$ cat config.mk
export PLATFORM = ihp-sg13g2
export DESIGN_NAME = vga_hex_write_arb
export DESIGN_NICKNAME = d
export VERILOG_FILES = /design/src/rtl/vga_pkg.sv /design/src/rtl/rr_arbiter.sv /design/src/rtl/vga_hex_write_arb.sv
export SDC_FILE = /design/constraint.sdc
export NUM_CORES = 1
export LEC_CHECK = 0
export ABC_AREA = 0
export BUFFER_PORTS_ARGS = -buffer_cell sg13g2_buf_2
export CAP_MARGIN = 30
export CORE_MARGIN = 35
export CORE_UTILIZATION = 57
export CTS_CLUSTER_SIZE = 6
export DETAILED_ROUTE_END_ITERATION = 12
export PLACE_DENSITY = 0.94
export SLEW_MARGIN = 20
export SYNTH_ARGS = -nofsm -noshare
export SYNTH_HDL_FRONTEND = slang
export SYNTH_SLANG_ARGS = --single-unit
$ cat constraint.sdc
create_clock -name clk -period 1.7 [get_ports clk]
set_clock_uncertainty 0.1 [all_clocks]
set_input_delay 0.085 -clock clk [delete_from_list [all_inputs] [get_ports clk]]
set_output_delay 0.085 -clock clk [all_outputs]
set_load 0.02 [all_outputs]
$ cat src/rtl/vga_pkg.sv
// Shared types, widths and the nibble-to-ASCII helper for the VGA text-buffer writers.
package vga_pkg;

  localparam int unsigned TEXT_ADDR_W = 12;
  localparam int unsigned CHAR_W      = 8;

  typedef enum logic {
    IDLE = 1'b0,
    EMIT = 1'b1
  } state_t;

  // 0-9 -> '0'..'9', A-F -> 'A'..'F' (uppercase)
  function automatic logic [CHAR_W-1:0] hex2ascii(input logic [3:0] nib);
    return (nib < 4'd10) ? (8'h30 + {4'h0, nib}) : (8'h37 + {4'h0, nib});
  endfunction

endpackage

$ cat src/rtl/rr_arbiter.sv
// N-way round-robin arbiter: combinational one-hot grant from a registered
// priority pointer, which moves past the winner on each accept strobe.
module rr_arbiter #(
  parameter int unsigned N_REQ = 2
) (
  input  logic             clk,
  input  logic             rst,
  input  logic [N_REQ-1:0] req_i,
  input  logic             accept_i,
  output logic [N_REQ-1:0] grant_c_o,
  output logic             any_c_o
);

  localparam int unsigned PTR_W = (N_REQ > 1) ? $clog2(N_REQ) : 1;

  logic [PTR_W-1:0] ptr_q;
  logic [PTR_W-1:0] ptr_d;
  logic [PTR_W-1:0] winner_c;
  logic [PTR_W-1:0] idx_c;
  logic             found_c;

  // Scan requesters starting at the pointer; first valid one wins
  always_comb begin
    grant_c_o = '0;
    winner_c  = '0;
    found_c   = 1'b0;
    idx_c     = '0;
    for (int unsigned off = 0; off < N_REQ; off++) begin
      idx_c = PTR_W'((32'(ptr_q) + off) % N_REQ);
      if (!found_c && req_i[idx_c]) begin
        grant_c_o[idx_c] = 1'b1;
        winner_c         = idx_c;
        found_c          = 1'b1;
      end
    end
  end

  assign any_c_o = |req_i;
  assign ptr_d   = (winner_c == PTR_W'(N_REQ - 1)) ? '0 : winner_c + PTR_W'(1);

  // Priority pointer: the requester after the winner becomes highest priority
  always_ff @(posedge clk) begin
    if (rst) begin
      ptr_q <= '0;
    end else if (accept_i) begin
      ptr_q <= ptr_d;
    end
  end

endmodule

$ cat src/rtl/vga_hex_write_arb.sv
// Arbitrates hex-print jobs from several requesters and serialises each into
// eight consecutive ASCII writes on the single text-buffer write port.
module vga_hex_write_arb
  import vga_pkg::*;
#(
  parameter int unsigned N_REQ  = 2,
  parameter int unsigned ADDR_W = TEXT_ADDR_W,
  parameter int unsigned DIGITS = 8
) (
  input  logic                      clk,
  input  logic                      rst,
  input  logic [N_REQ-1:0]          req_valid,
  output logic [N_REQ-1:0]          req_ready,
  input  logic [N_REQ*ADDR_W-1:0]   req_addr,
  input  logic [N_REQ*DIGITS*4-1:0] req_value,
  output logic                      display_wen,
  output logic [ADDR_W-1:0]         display_w_addr,
  output logic [CHAR_W-1:0]         display_w_data,
  output logic                      busy
);

  localparam int unsigned VAL_W = DIGITS * 4;
  localparam int unsigned CNT_W = $clog2(DIGITS);
  localparam logic [CNT_W-1:0] LAST_CNT = CNT_W'(DIGITS - 1);

  state_t             state_q;
  logic [CNT_W-1:0]   cnt_q;
  logic [ADDR_W-1:0]  base_q;
  logic [VAL_W-1:0]   value_q;
  logic [N_REQ-1:0]   ready_q;
  logic               wen_q;
  logic [ADDR_W-1:0]  waddr_q;
  logic [CHAR_W-1:0]  wdata_q;
  logic               busy_q;

  logic [N_REQ-1:0]   grant_c;
  logic               any_c;
  logic               accept_c;
  logic [ADDR_W-1:0]  sel_addr_c;
  logic [VAL_W-1:0]   sel_value_c;

  assign accept_c = (state_q == IDLE) && any_c;

  rr_arbiter #(
    .N_REQ (N_REQ)
  ) u_arb (
    .clk       (clk),
    .rst       (rst),
    .req_i     (req_valid),
    .accept_i  (accept_c),
    .grant_c_o (grant_c),
    .any_c_o   (any_c)
  );

  // Payload of the granted requester
  always_comb begin
    sel_addr_c  = '0;
    sel_value_c = '0;
    for (int unsigned i = 0; i < N_REQ; i++) begin
      if (grant_c[i]) begin
        sel_addr_c  = req_addr[i*ADDR_W +: ADDR_W];
        sel_value_c = req_value[i*VAL_W +: VAL_W];
      end
    end
  end

  // Job FSM: accept in IDLE, then one character write per cycle in EMIT.
  // The value is shifted left so the current digit is always the top nibble.
  always_ff @(posedge clk) begin
    if (rst) begin
      state_q <= IDLE;
      cnt_q   <= '0;
      base_q  <= '0;
      value_q <= '0;
      ready_q <= '0;
      wen_q   <= 1'b0;
      waddr_q <= '0;
      wdata_q <= '0;
      busy_q  <= 1'b0;
    end else begin
      ready_q <= '0;
      wen_q   <= 1'b0;
      busy_q  <= 1'b0;
      case (state_q)
        IDLE: begin
          if (any_c) begin
            ready_q <= grant_c;
            base_q  <= sel_addr_c;
            value_q <= sel_value_c;
            cnt_q   <= '0;
            state_q <= EMIT;
          end
        end
        EMIT: begin
          wen_q   <= 1'b1;
          busy_q  <= 1'b1;
          waddr_q <= base_q + ADDR_W'(cnt_q);
          wdata_q <= hex2ascii(value_q[VAL_W-1 -: 4]);
          value_q <= value_q << 4;
          cnt_q   <= cnt_q + CNT_W'(1);
          if (cnt_q == LAST_CNT) begin
            state_q <= IDLE;
          end
        end
        default: state_q <= IDLE;
      endcase
    end
  end

  assign req_ready      = ready_q;
  assign display_wen    = wen_q;
  assign display_w_addr = waddr_q;
  assign display_w_data = wdata_q;
  assign busy           = busy_q;

endmodule

==> impl_metrics.csv, run 1 <==
group,metric,value,unit
worst_setup_path,timing.rr.start,"u_arb.ptr_q",
worst_setup_path,required,1.83,ns
worst_setup_path,rrSetupSlack,-0.13,ns
global_routing,overflow,0,
sta,timing.hold.ws,0.0650,ns
finish,area.growth.synth_to_final,54.2,%
logic_synthesis,synth_top_area_share,51.8,%
drt,wl_metal3,10.8,mm
sta,finalCritPeriodShare,108,%
sta,rsz0062_at_grt,"yes",
placed_design,dp_hpwl,14.3,mm
die,die_h,178,um
logic_synthesis,ys_types,27,
drt,wire_per_inst,41.9,um
logic_synthesis,yosys_warnings,1,
sta,drv_slew,0,
power_and_ir_drop,switching_share,22.7,%
worst_setup_path,crit_family,"buffers and inverters",
worst_setup_path,crit_type,"primary input to register",
global_routing,grt_first_pass_wirelength,38.8,mm
logic_synthesis,avgSynthCellArea,16.6,sq um
sta,finalSetupViolations,14,
power_and_ir_drop,peakVddDrop,6.47,mV
drt,wirelength,30.4,mm
sta,maxSlewHeadroom,86.6,%
logic_synthesis,syn_area,0.00663,sq mm
power_and_ir_drop,powerDensity,440,mW/mm^2
status,status,"complete, but fails checks",
drt,route.detailed.drc,0,
drt,first_pass_iters,5,
worst_setup_path,critPathMaxStageDelay,0.46,ns
drt,via_per_inst,7.24,
drt,initialDrtViolationCount,578,
placed_design,io_buffers,114,
power_and_ir_drop,p_clk_share,28.0,%
clock_network,clock-root-buffer,"buf_4",
placed_design,place.gp.congestion,0.571,
worst_setup_path,crit_start,"req_valid[0]",
clock_network,cts-buffers-inserted,17,
clock_network,clk_pin_slew,0.03,ns
global_routing,grt_pass1_vias,4718,
logic_synthesis,ys_top_cells_by_area,"dfrbpq_1, a22oi_1, o21ai_1, and2_1, xnor2_1",
die,nWellTaps,0,
worst_setup_path,reg2regPathDepth,7,
worst_setup_path,cp-end-kind,"register",
die,fp.coreArea,0.0110,sq mm
worst_setup_path,cp.arrival,1.96,ns
logic_synthesis,synthCells,400,
worst_setup_path,crit_buf_inv,4,
die,start_util,60.4,%
clock_network,cts_max_level,4,
finish,drive_above_1_share,20.1,%
worst_setup_path,endpoint,"value_q[11]",
logic_synthesis,yosys.area.top_type,"dfrbpq_1",
finish,layout.nets,807,
power_and_ir_drop,sequentialPowerShare,54.7,%
global_routing,antenna_found_initial,1,
power_and_ir_drop,pwr-share-comb,17.3,%
power_and_ir_drop,intPower,0.00348,W
sta,tightest_slew,0.337,ns
placed_design,place_ws,0.319,ns
worst_setup_path,r2r_end,"value_q[11]",
clock_network,clk_latency,0.35,ns
die,die_area,0.0316,sq mm
sta,finalSetupTns,-0.431,ns
finish,layout_commonest_cell,"buf_2",
die,io_pins,116,
sta,drv_fanout,1,
worst_setup_path,cp_max_fo,8,
worst_setup_path,cp-start-kind,"primary input",
sta,setup_ws,-0.135,ns
job,maxCapViolations,0,
global_routing,grt_usage,11.5,%
logic_synthesis,ys_seq_elements,70,
sta,max_freq,545,MHz
drt,ant_nets,0,
global_routing,grt_max_degree,17,
drt,wl_metal4,7.15,mm
power_and_ir_drop,leakage,165,nW
power_and_ir_drop,p_switching,0.00102,W
clock_network,cts_tree,"done",
worst_setup_path,path_cells,"dlygate4sd3_1, buf_2, nand2b_1, and2_2, buf_2, a22oi_1, dlygate4sd3_1, o21ai_1, and2_1",
status,violations,"max-fanout violations, negative setup slack",
worst_setup_path,slowest_stage,"dlygate4sd3_1",
die,rows,27,
worst_hold_path,hold_class,"primary input to register",
logic_synthesis,seq_area_frac_synth,51.8,%
drt,via_count,5244,
die,die_w,178,um
finish,mostFrequentLayoutCells,"buf_2, dlygate4sd3_1, dfrbpq_1, tiehi, a22oi_1",
clock_network,clockBufferDepth,2,
clock_network,clock-sinks,70,
sta,hold_viol,0,
drt,wirelength_metal2,12.2,mm
worst_setup_path,cp.depth,9,
sta,period_minus_slack,1.84,ns
synth_stat cells, drive strengths merged:
library cell,number
dfrbpq,70
a22oi,64
o21ai,57
buf,37
and2,32
nor2,25
inv,16
a21oi,15
nand2,15
nand2b,15
xnor2,13
a221oi,12
nor3,7
nand3,6
nor2b,4
a21o,3
nor4,2
xor2,2
and3,1
mux2,1
nand4,1
tiehi,1
tielo,1
cells by family after synthesis:
family / after synthesis / share of synthesized area [%]
AO/OA/AOI/OAI: 151 / 23.5
AND/OR/NAND/NOR: 108 / 13.9
flip-flops: 70 / 51.8
buffers and inverters: 53 / 6.98
XOR/XNOR: 15 / 3.29
other: 2 / 0.219
multiplexers: 1 / 0.274
registers in the layout, summed over array words and instances, names as in the netlist:
| signal | count |
|---|---|
| u_arb.ptr_q | 1 |
| display_w_data | 6 |
| busy | 1 |
| cnt_q | 3 |
| req_ready | 2 |
| state_q | 1 |
| base_q | 12 |
| display_w_addr | 12 |
| value_q | 32 |
area by class of cell:
type | count | area [sq um]
clock inverter | 10 | 54.4
antenna | 1 | 5.44
timing repair buffer | 264 | 3000
multi-input combinational | 275 | 2740
tie | 71 | 515
fill | 223 | 751
sequential | 70 | 3430
clock buffer | 17 | 392
inverter | 16 | 87.1
metal layers:
layer   global-route usage [%]  share of wire, %  vias to the layer above
Metal1                       -                 -                     2057
Metal2                    30.0                40                     2376
Metal3                    14.3                35                      766
Metal4                    3.62                24                       45
Metal5                       0              0.75                        -
what timing repair did:
| action | CTS | global route |
|---|---|---|
| endpoints found under the hold margin | 50 | 0 |
| hold buffers | 94 | 0 |
| resized for setup | 0 | 15 |
| setup buffers | 0 | 6 |
| endpoints found under the setup margin | 0 | 34 |
through the flow:
step	utilization [%]	cell area, sq um	total power, W	cells
after floorplan	-	7130	0.00275	469
after global placement	74.4	8160	0.00291	598
after detailed placement	74.4	8160	0.00294	598
after CTS	92.5	10100	0.00428	719
after global routing	93.2	10200	0.00459	724
final	93.2	10200	0.00450	724
worst min-delay path by stage:
| stage | slack [ns] | endpoint | startpoint | depth (start not counted) |
|---|---|---|---|---|
| final | 0.07 | value_q[5] | req_value[37] | 4 |
| after global routing | 0.06 | value_q[5] | req_value[37] | 4 |
| after CTS | 0.004 | value_q[5] | req_value[37] | 4 |
| after detailed placement | 0.16 | value_q[1] | req_value[1] | 3 |
| after global placement | 0.15 | value_q[1] | req_value[1] | 3 |
| after floorplan | 0.08 | value_q[0] | req_value[0] | 2 |
worst register-to-register path: stages, from the launching register on:
cell	delay, ns
dfrbpq_1	0.22
nand2b_1	0.13
and2_2	0.19
buf_2	0.16
a22oi_1	0.11
dlygate4sd3_1	0.46
o21ai_1	0.21
and2_1	0.14
power groups by stage:
stage	Combinational, W	Clock [W]	Sequential [W]
2_1_floorplan	0.000286	0	0.00246
4_1_cts	0.000640	0.00119	0.00244
3_5_place_dp	0.000473	0	0.00246
6_report	0.000776	0.00126	0.00246
5_1_grt	0.000809	0.00132	0.00246
3_3_place_gp	0.000451	0	0.00246
Power figures use the tool's default switching activity.
==> run 2, diff against run 1 <==
ABC_AREA = 1   (was 0)
CORE_UTILIZATION = 56   (was 57)
HOLD_SLACK_MARGIN = 0.06   (was not set)
==> run 2 against run 1 <==
  * The run still ends with max-fanout violations, negative setup slack unresolved
  * Synthesized area down 4.1%
  * Combinational power down 6.2%
  * Register-to-register slack worse by 0.04 ns
  * Die area decreased by 1.5%
  * Via count decreased by 1.8%
  * Synthesized cell count is 3.5% lower
  * Total power fell by 0.55%
  * Wire length shrank 4.8%
  * Critical path type is now register to register
==> impl_metrics.csv, run 2 <==
group,metric,value,unit
clock_network,clock-root-buffer,"buf_4",
status,violations,"max-fanout violations, negative setup slack",
power_and_ir_drop,powerDensity,446,mW/mm^2
die,die_w,177,um
sta,tightest_slew,0.258,ns
sta,max_freq,534,MHz
global_routing,grt_usage,10.7,%
drt,initialDrtViolationCount,832,
drt,via_per_inst,7.25,
sta,setup_ws,-0.174,ns
logic_synthesis,syn_area,0.00635,sq mm
sta,period_minus_slack,1.87,ns
finish,diodes,0,
clock_network,cts-buffers-inserted,17,
sta,finalCritPeriodShare,110,%
logic_synthesis,ys_types,26,
sta,hold_viol,0,
logic_synthesis,yosys.area.top_type,"dfrbpq_1",
sta,drv_fanout,1,
placed_design,placed_cells,586,
global_routing,grt_first_pass_wirelength,36.3,mm
drt,route.detailed.drc,0,
die,die_h,177,um
clock_network,cts_tree,"done",
placed_design,placed_cell_area,0.00801,sq mm
worst_setup_path,crit_type,"register to register",
placed_design,io_buffers,114,
global_routing,grt_pass1_vias,4558,
die,fp.coreArea,0.0108,sq mm
worst_hold_path,hold_class,"primary input to register",
logic_synthesis,yosys_warnings,1,
logic_synthesis,avgSynthCellArea,16.5,sq um
worst_setup_path,cp.arrival,1.99,ns
logic_synthesis,yosys-top-cells-count,"a22oi_1, dfrbpq_1, a21oi_1",
finish,layout.nets,794,
status,status,"complete, but fails checks",
worst_setup_path,cp-end-kind,"register",
die,io_pins,116,
die,rows,27,
finish,nFillCells,227,
worst_setup_path,critPathMaxStageDelay,0.25,ns
finish,regMostFlops,"value_q",
sta,maxSlewHeadroom,89.7,%
clock_network,clk_pin_slew,0.04,ns
finish,largest_reg_flops,32,
logic_synthesis,ys_seq_elements,70,
clock_network,cts_max_level,4,
worst_setup_path,slowest_stage,"dfrbpq_1",
worst_setup_path,required,1.82,ns
finish,drive_above_1_share,21.4,%
logic_synthesis,synth.most_common_cell,"a22oi_1",
finish,final_core_util,92.7,%
sta,drv_slew,0,
drt,wirelength,28.9,mm
drt,first_pass_iters,6,
logic_synthesis,seq_area_frac_synth,54.0,%
die,nWellTaps,0,
placed_design,place.gp.congestion,0.551,
logic_synthesis,synth_top_area_share,54.0,%
finish,mostFrequentLayoutCells,"buf_2, dlygate4sd3_1, a22oi_1",
global_routing,overflow,0,
die,die_area,0.0312,sq mm
drt,via_count,5147,
power_and_ir_drop,total_power,0.00447,W
logic_synthesis,ys_top_cells_by_area,"dfrbpq_1, a22oi_1, a21oi_1, o21ai_1, nand2b_1",
clock_network,clockBufferDepth,2,
global_routing,grt_max_degree,17,
clock_network,clock-sinks,70,
drt,ant_nets,0,
worst_setup_path,crit_family,"simple AND/OR/NAND/NOR gates",
clock_network,clk_latency,0.34,ns
finish,area.growth.synth_to_final,57.9,%
logic_synthesis,synthCells,386,
global_routing,antenna_found_initial,0,
worst_setup_path,cp-start-kind,"register",
placed_design,dp_hpwl,13.6,mm
worst_setup_path,crit_buf_inv,1,
worst_setup_path,path_cells,"nor2_1, o21ai_1, nand2_1, nand2_2, nand4_1, buf_2, nor4_2, nand4_1, nand2_1, nor2b_1, nor2b_1",
sta,finalSetupTns,-0.501,ns
logic_synthesis,synthFlopType,"dfrbpq_1",
power_and_ir_drop,peakVddDrop,7.12,mV
finish,layout_commonest_cell,"buf_2",
worst_setup_path,cp_max_fo,4,
finish,final_area,0.0100,sq mm
power_and_ir_drop,leakage,165,nW
die,start_util,58.7,%
finish,final_cells,710,
job,maxCapViolations,0,
drt,wire_per_inst,40.7,um
sta,finalSetupViolations,5,
==> run 2: cell count changes after synthesis, sizes merged, moves of 3 or more <==
cell    change
nand2b     +16
nand2       +6
o21ai      -20
nor3        -5
inv         +3
a221oi     -12
nor2       -17
xnor2       -3
buf         -4
and2       -31
a22oi       +8
a21oi      +50
==> run 2: report_power, final <==
part | internal (W) | total (W) | switching, W
Sequential | 0.00238 | 0.00246 | 0.0000786
Clock | 0.000728 | 0.00128 | 0.000552
Combinational | 0.000343 | 0.000728 | 0.000384
Total | 0.00346 | 0.00447 | 0.00101
==> run 2: cells by family (layout without fill, tap and decap cells) <==
| group | count (synthesis) | after routing | share of synthesized area [%] |
|---|---|---|---|
| buffers and inverters | 52 | 307 | 5.57 |
| and+or+nand+nor | 75 | 75 | 10.3 |
| DFF | 70 | 70 | 54.0 |
| xor gates and xnor gates | 12 | 12 | 2.74 |
| AOI/OAI and AO/OA | 175 | 175 | 27.2 |
| other | 2 | 71 | 0.229 |
==> run 2: final timing paths <==
kind,from,end,slack (ns),cells past startpoint
hold reg to reg,display_w_data[2],display_w_data[2],0.21,2
hold / removal,req_valid[0],req_ready[0],0.08,3
setup / recovery,base_q[1],display_w_addr[11],-0.17,11
setup reg to reg,base_q[1],display_w_addr[11],-0.17,11
==> run 2: metal layers <==
metal   track usage (%)  up-vias  routed length (um)
Metal4             2.84       26                6360
Metal3             13.7      730               10100
Metal5                0        -                  84
Metal2             28.0     2369               12300
Metal1                -     2022                   -
==> run 2: what timing repair did <==
| item | 4_1_cts | 5_1_grt |
|---|---|---|
| setup buffers | 0 | 7 |
| gates resized for setup | 0 | 16 |
| hold buffers | 92 | 0 |
| setup endpoints to repair | 0 | 38 |
| endpoints found under the hold margin | 55 | 0 |
==> run 2: cell type report <==
cell class,count,area (sq um),area share (%)
repair buffers,261,2960,29.5
flip-flops and latches,70,3430,34.2
multi-input cells,262,2570,25.6
clock buffers,17,392,3.91
tie cells,71,515,5.13
inverters,19,112,1.12
clock inverters,10,54.4,0.542
==> run 2: worst register-to-register path: stages, from the launching register on <==
cell      delay, ns
dfrbpq_1       0.25
nor2_1         0.12
o21ai_1        0.17
nand2_1        0.14
nand2_2        0.07
nand4_1        0.09
buf_2          0.11
nor4_2         0.24
nand4_1        0.21
nand2_1        0.11
nor2b_1        0.07
nor2b_1        0.06
==> run 2: stage by stage <==
step           setup slack [ns]  hold WS [ns]
2_1_floorplan             0.280        0.0879
3_3_place_gp              0.305         0.176
3_5_place_dp              0.248         0.177
4_1_cts                  0.0170         0.207
5_1_grt                  -0.204        0.0630
6_report                 -0.174        0.0778
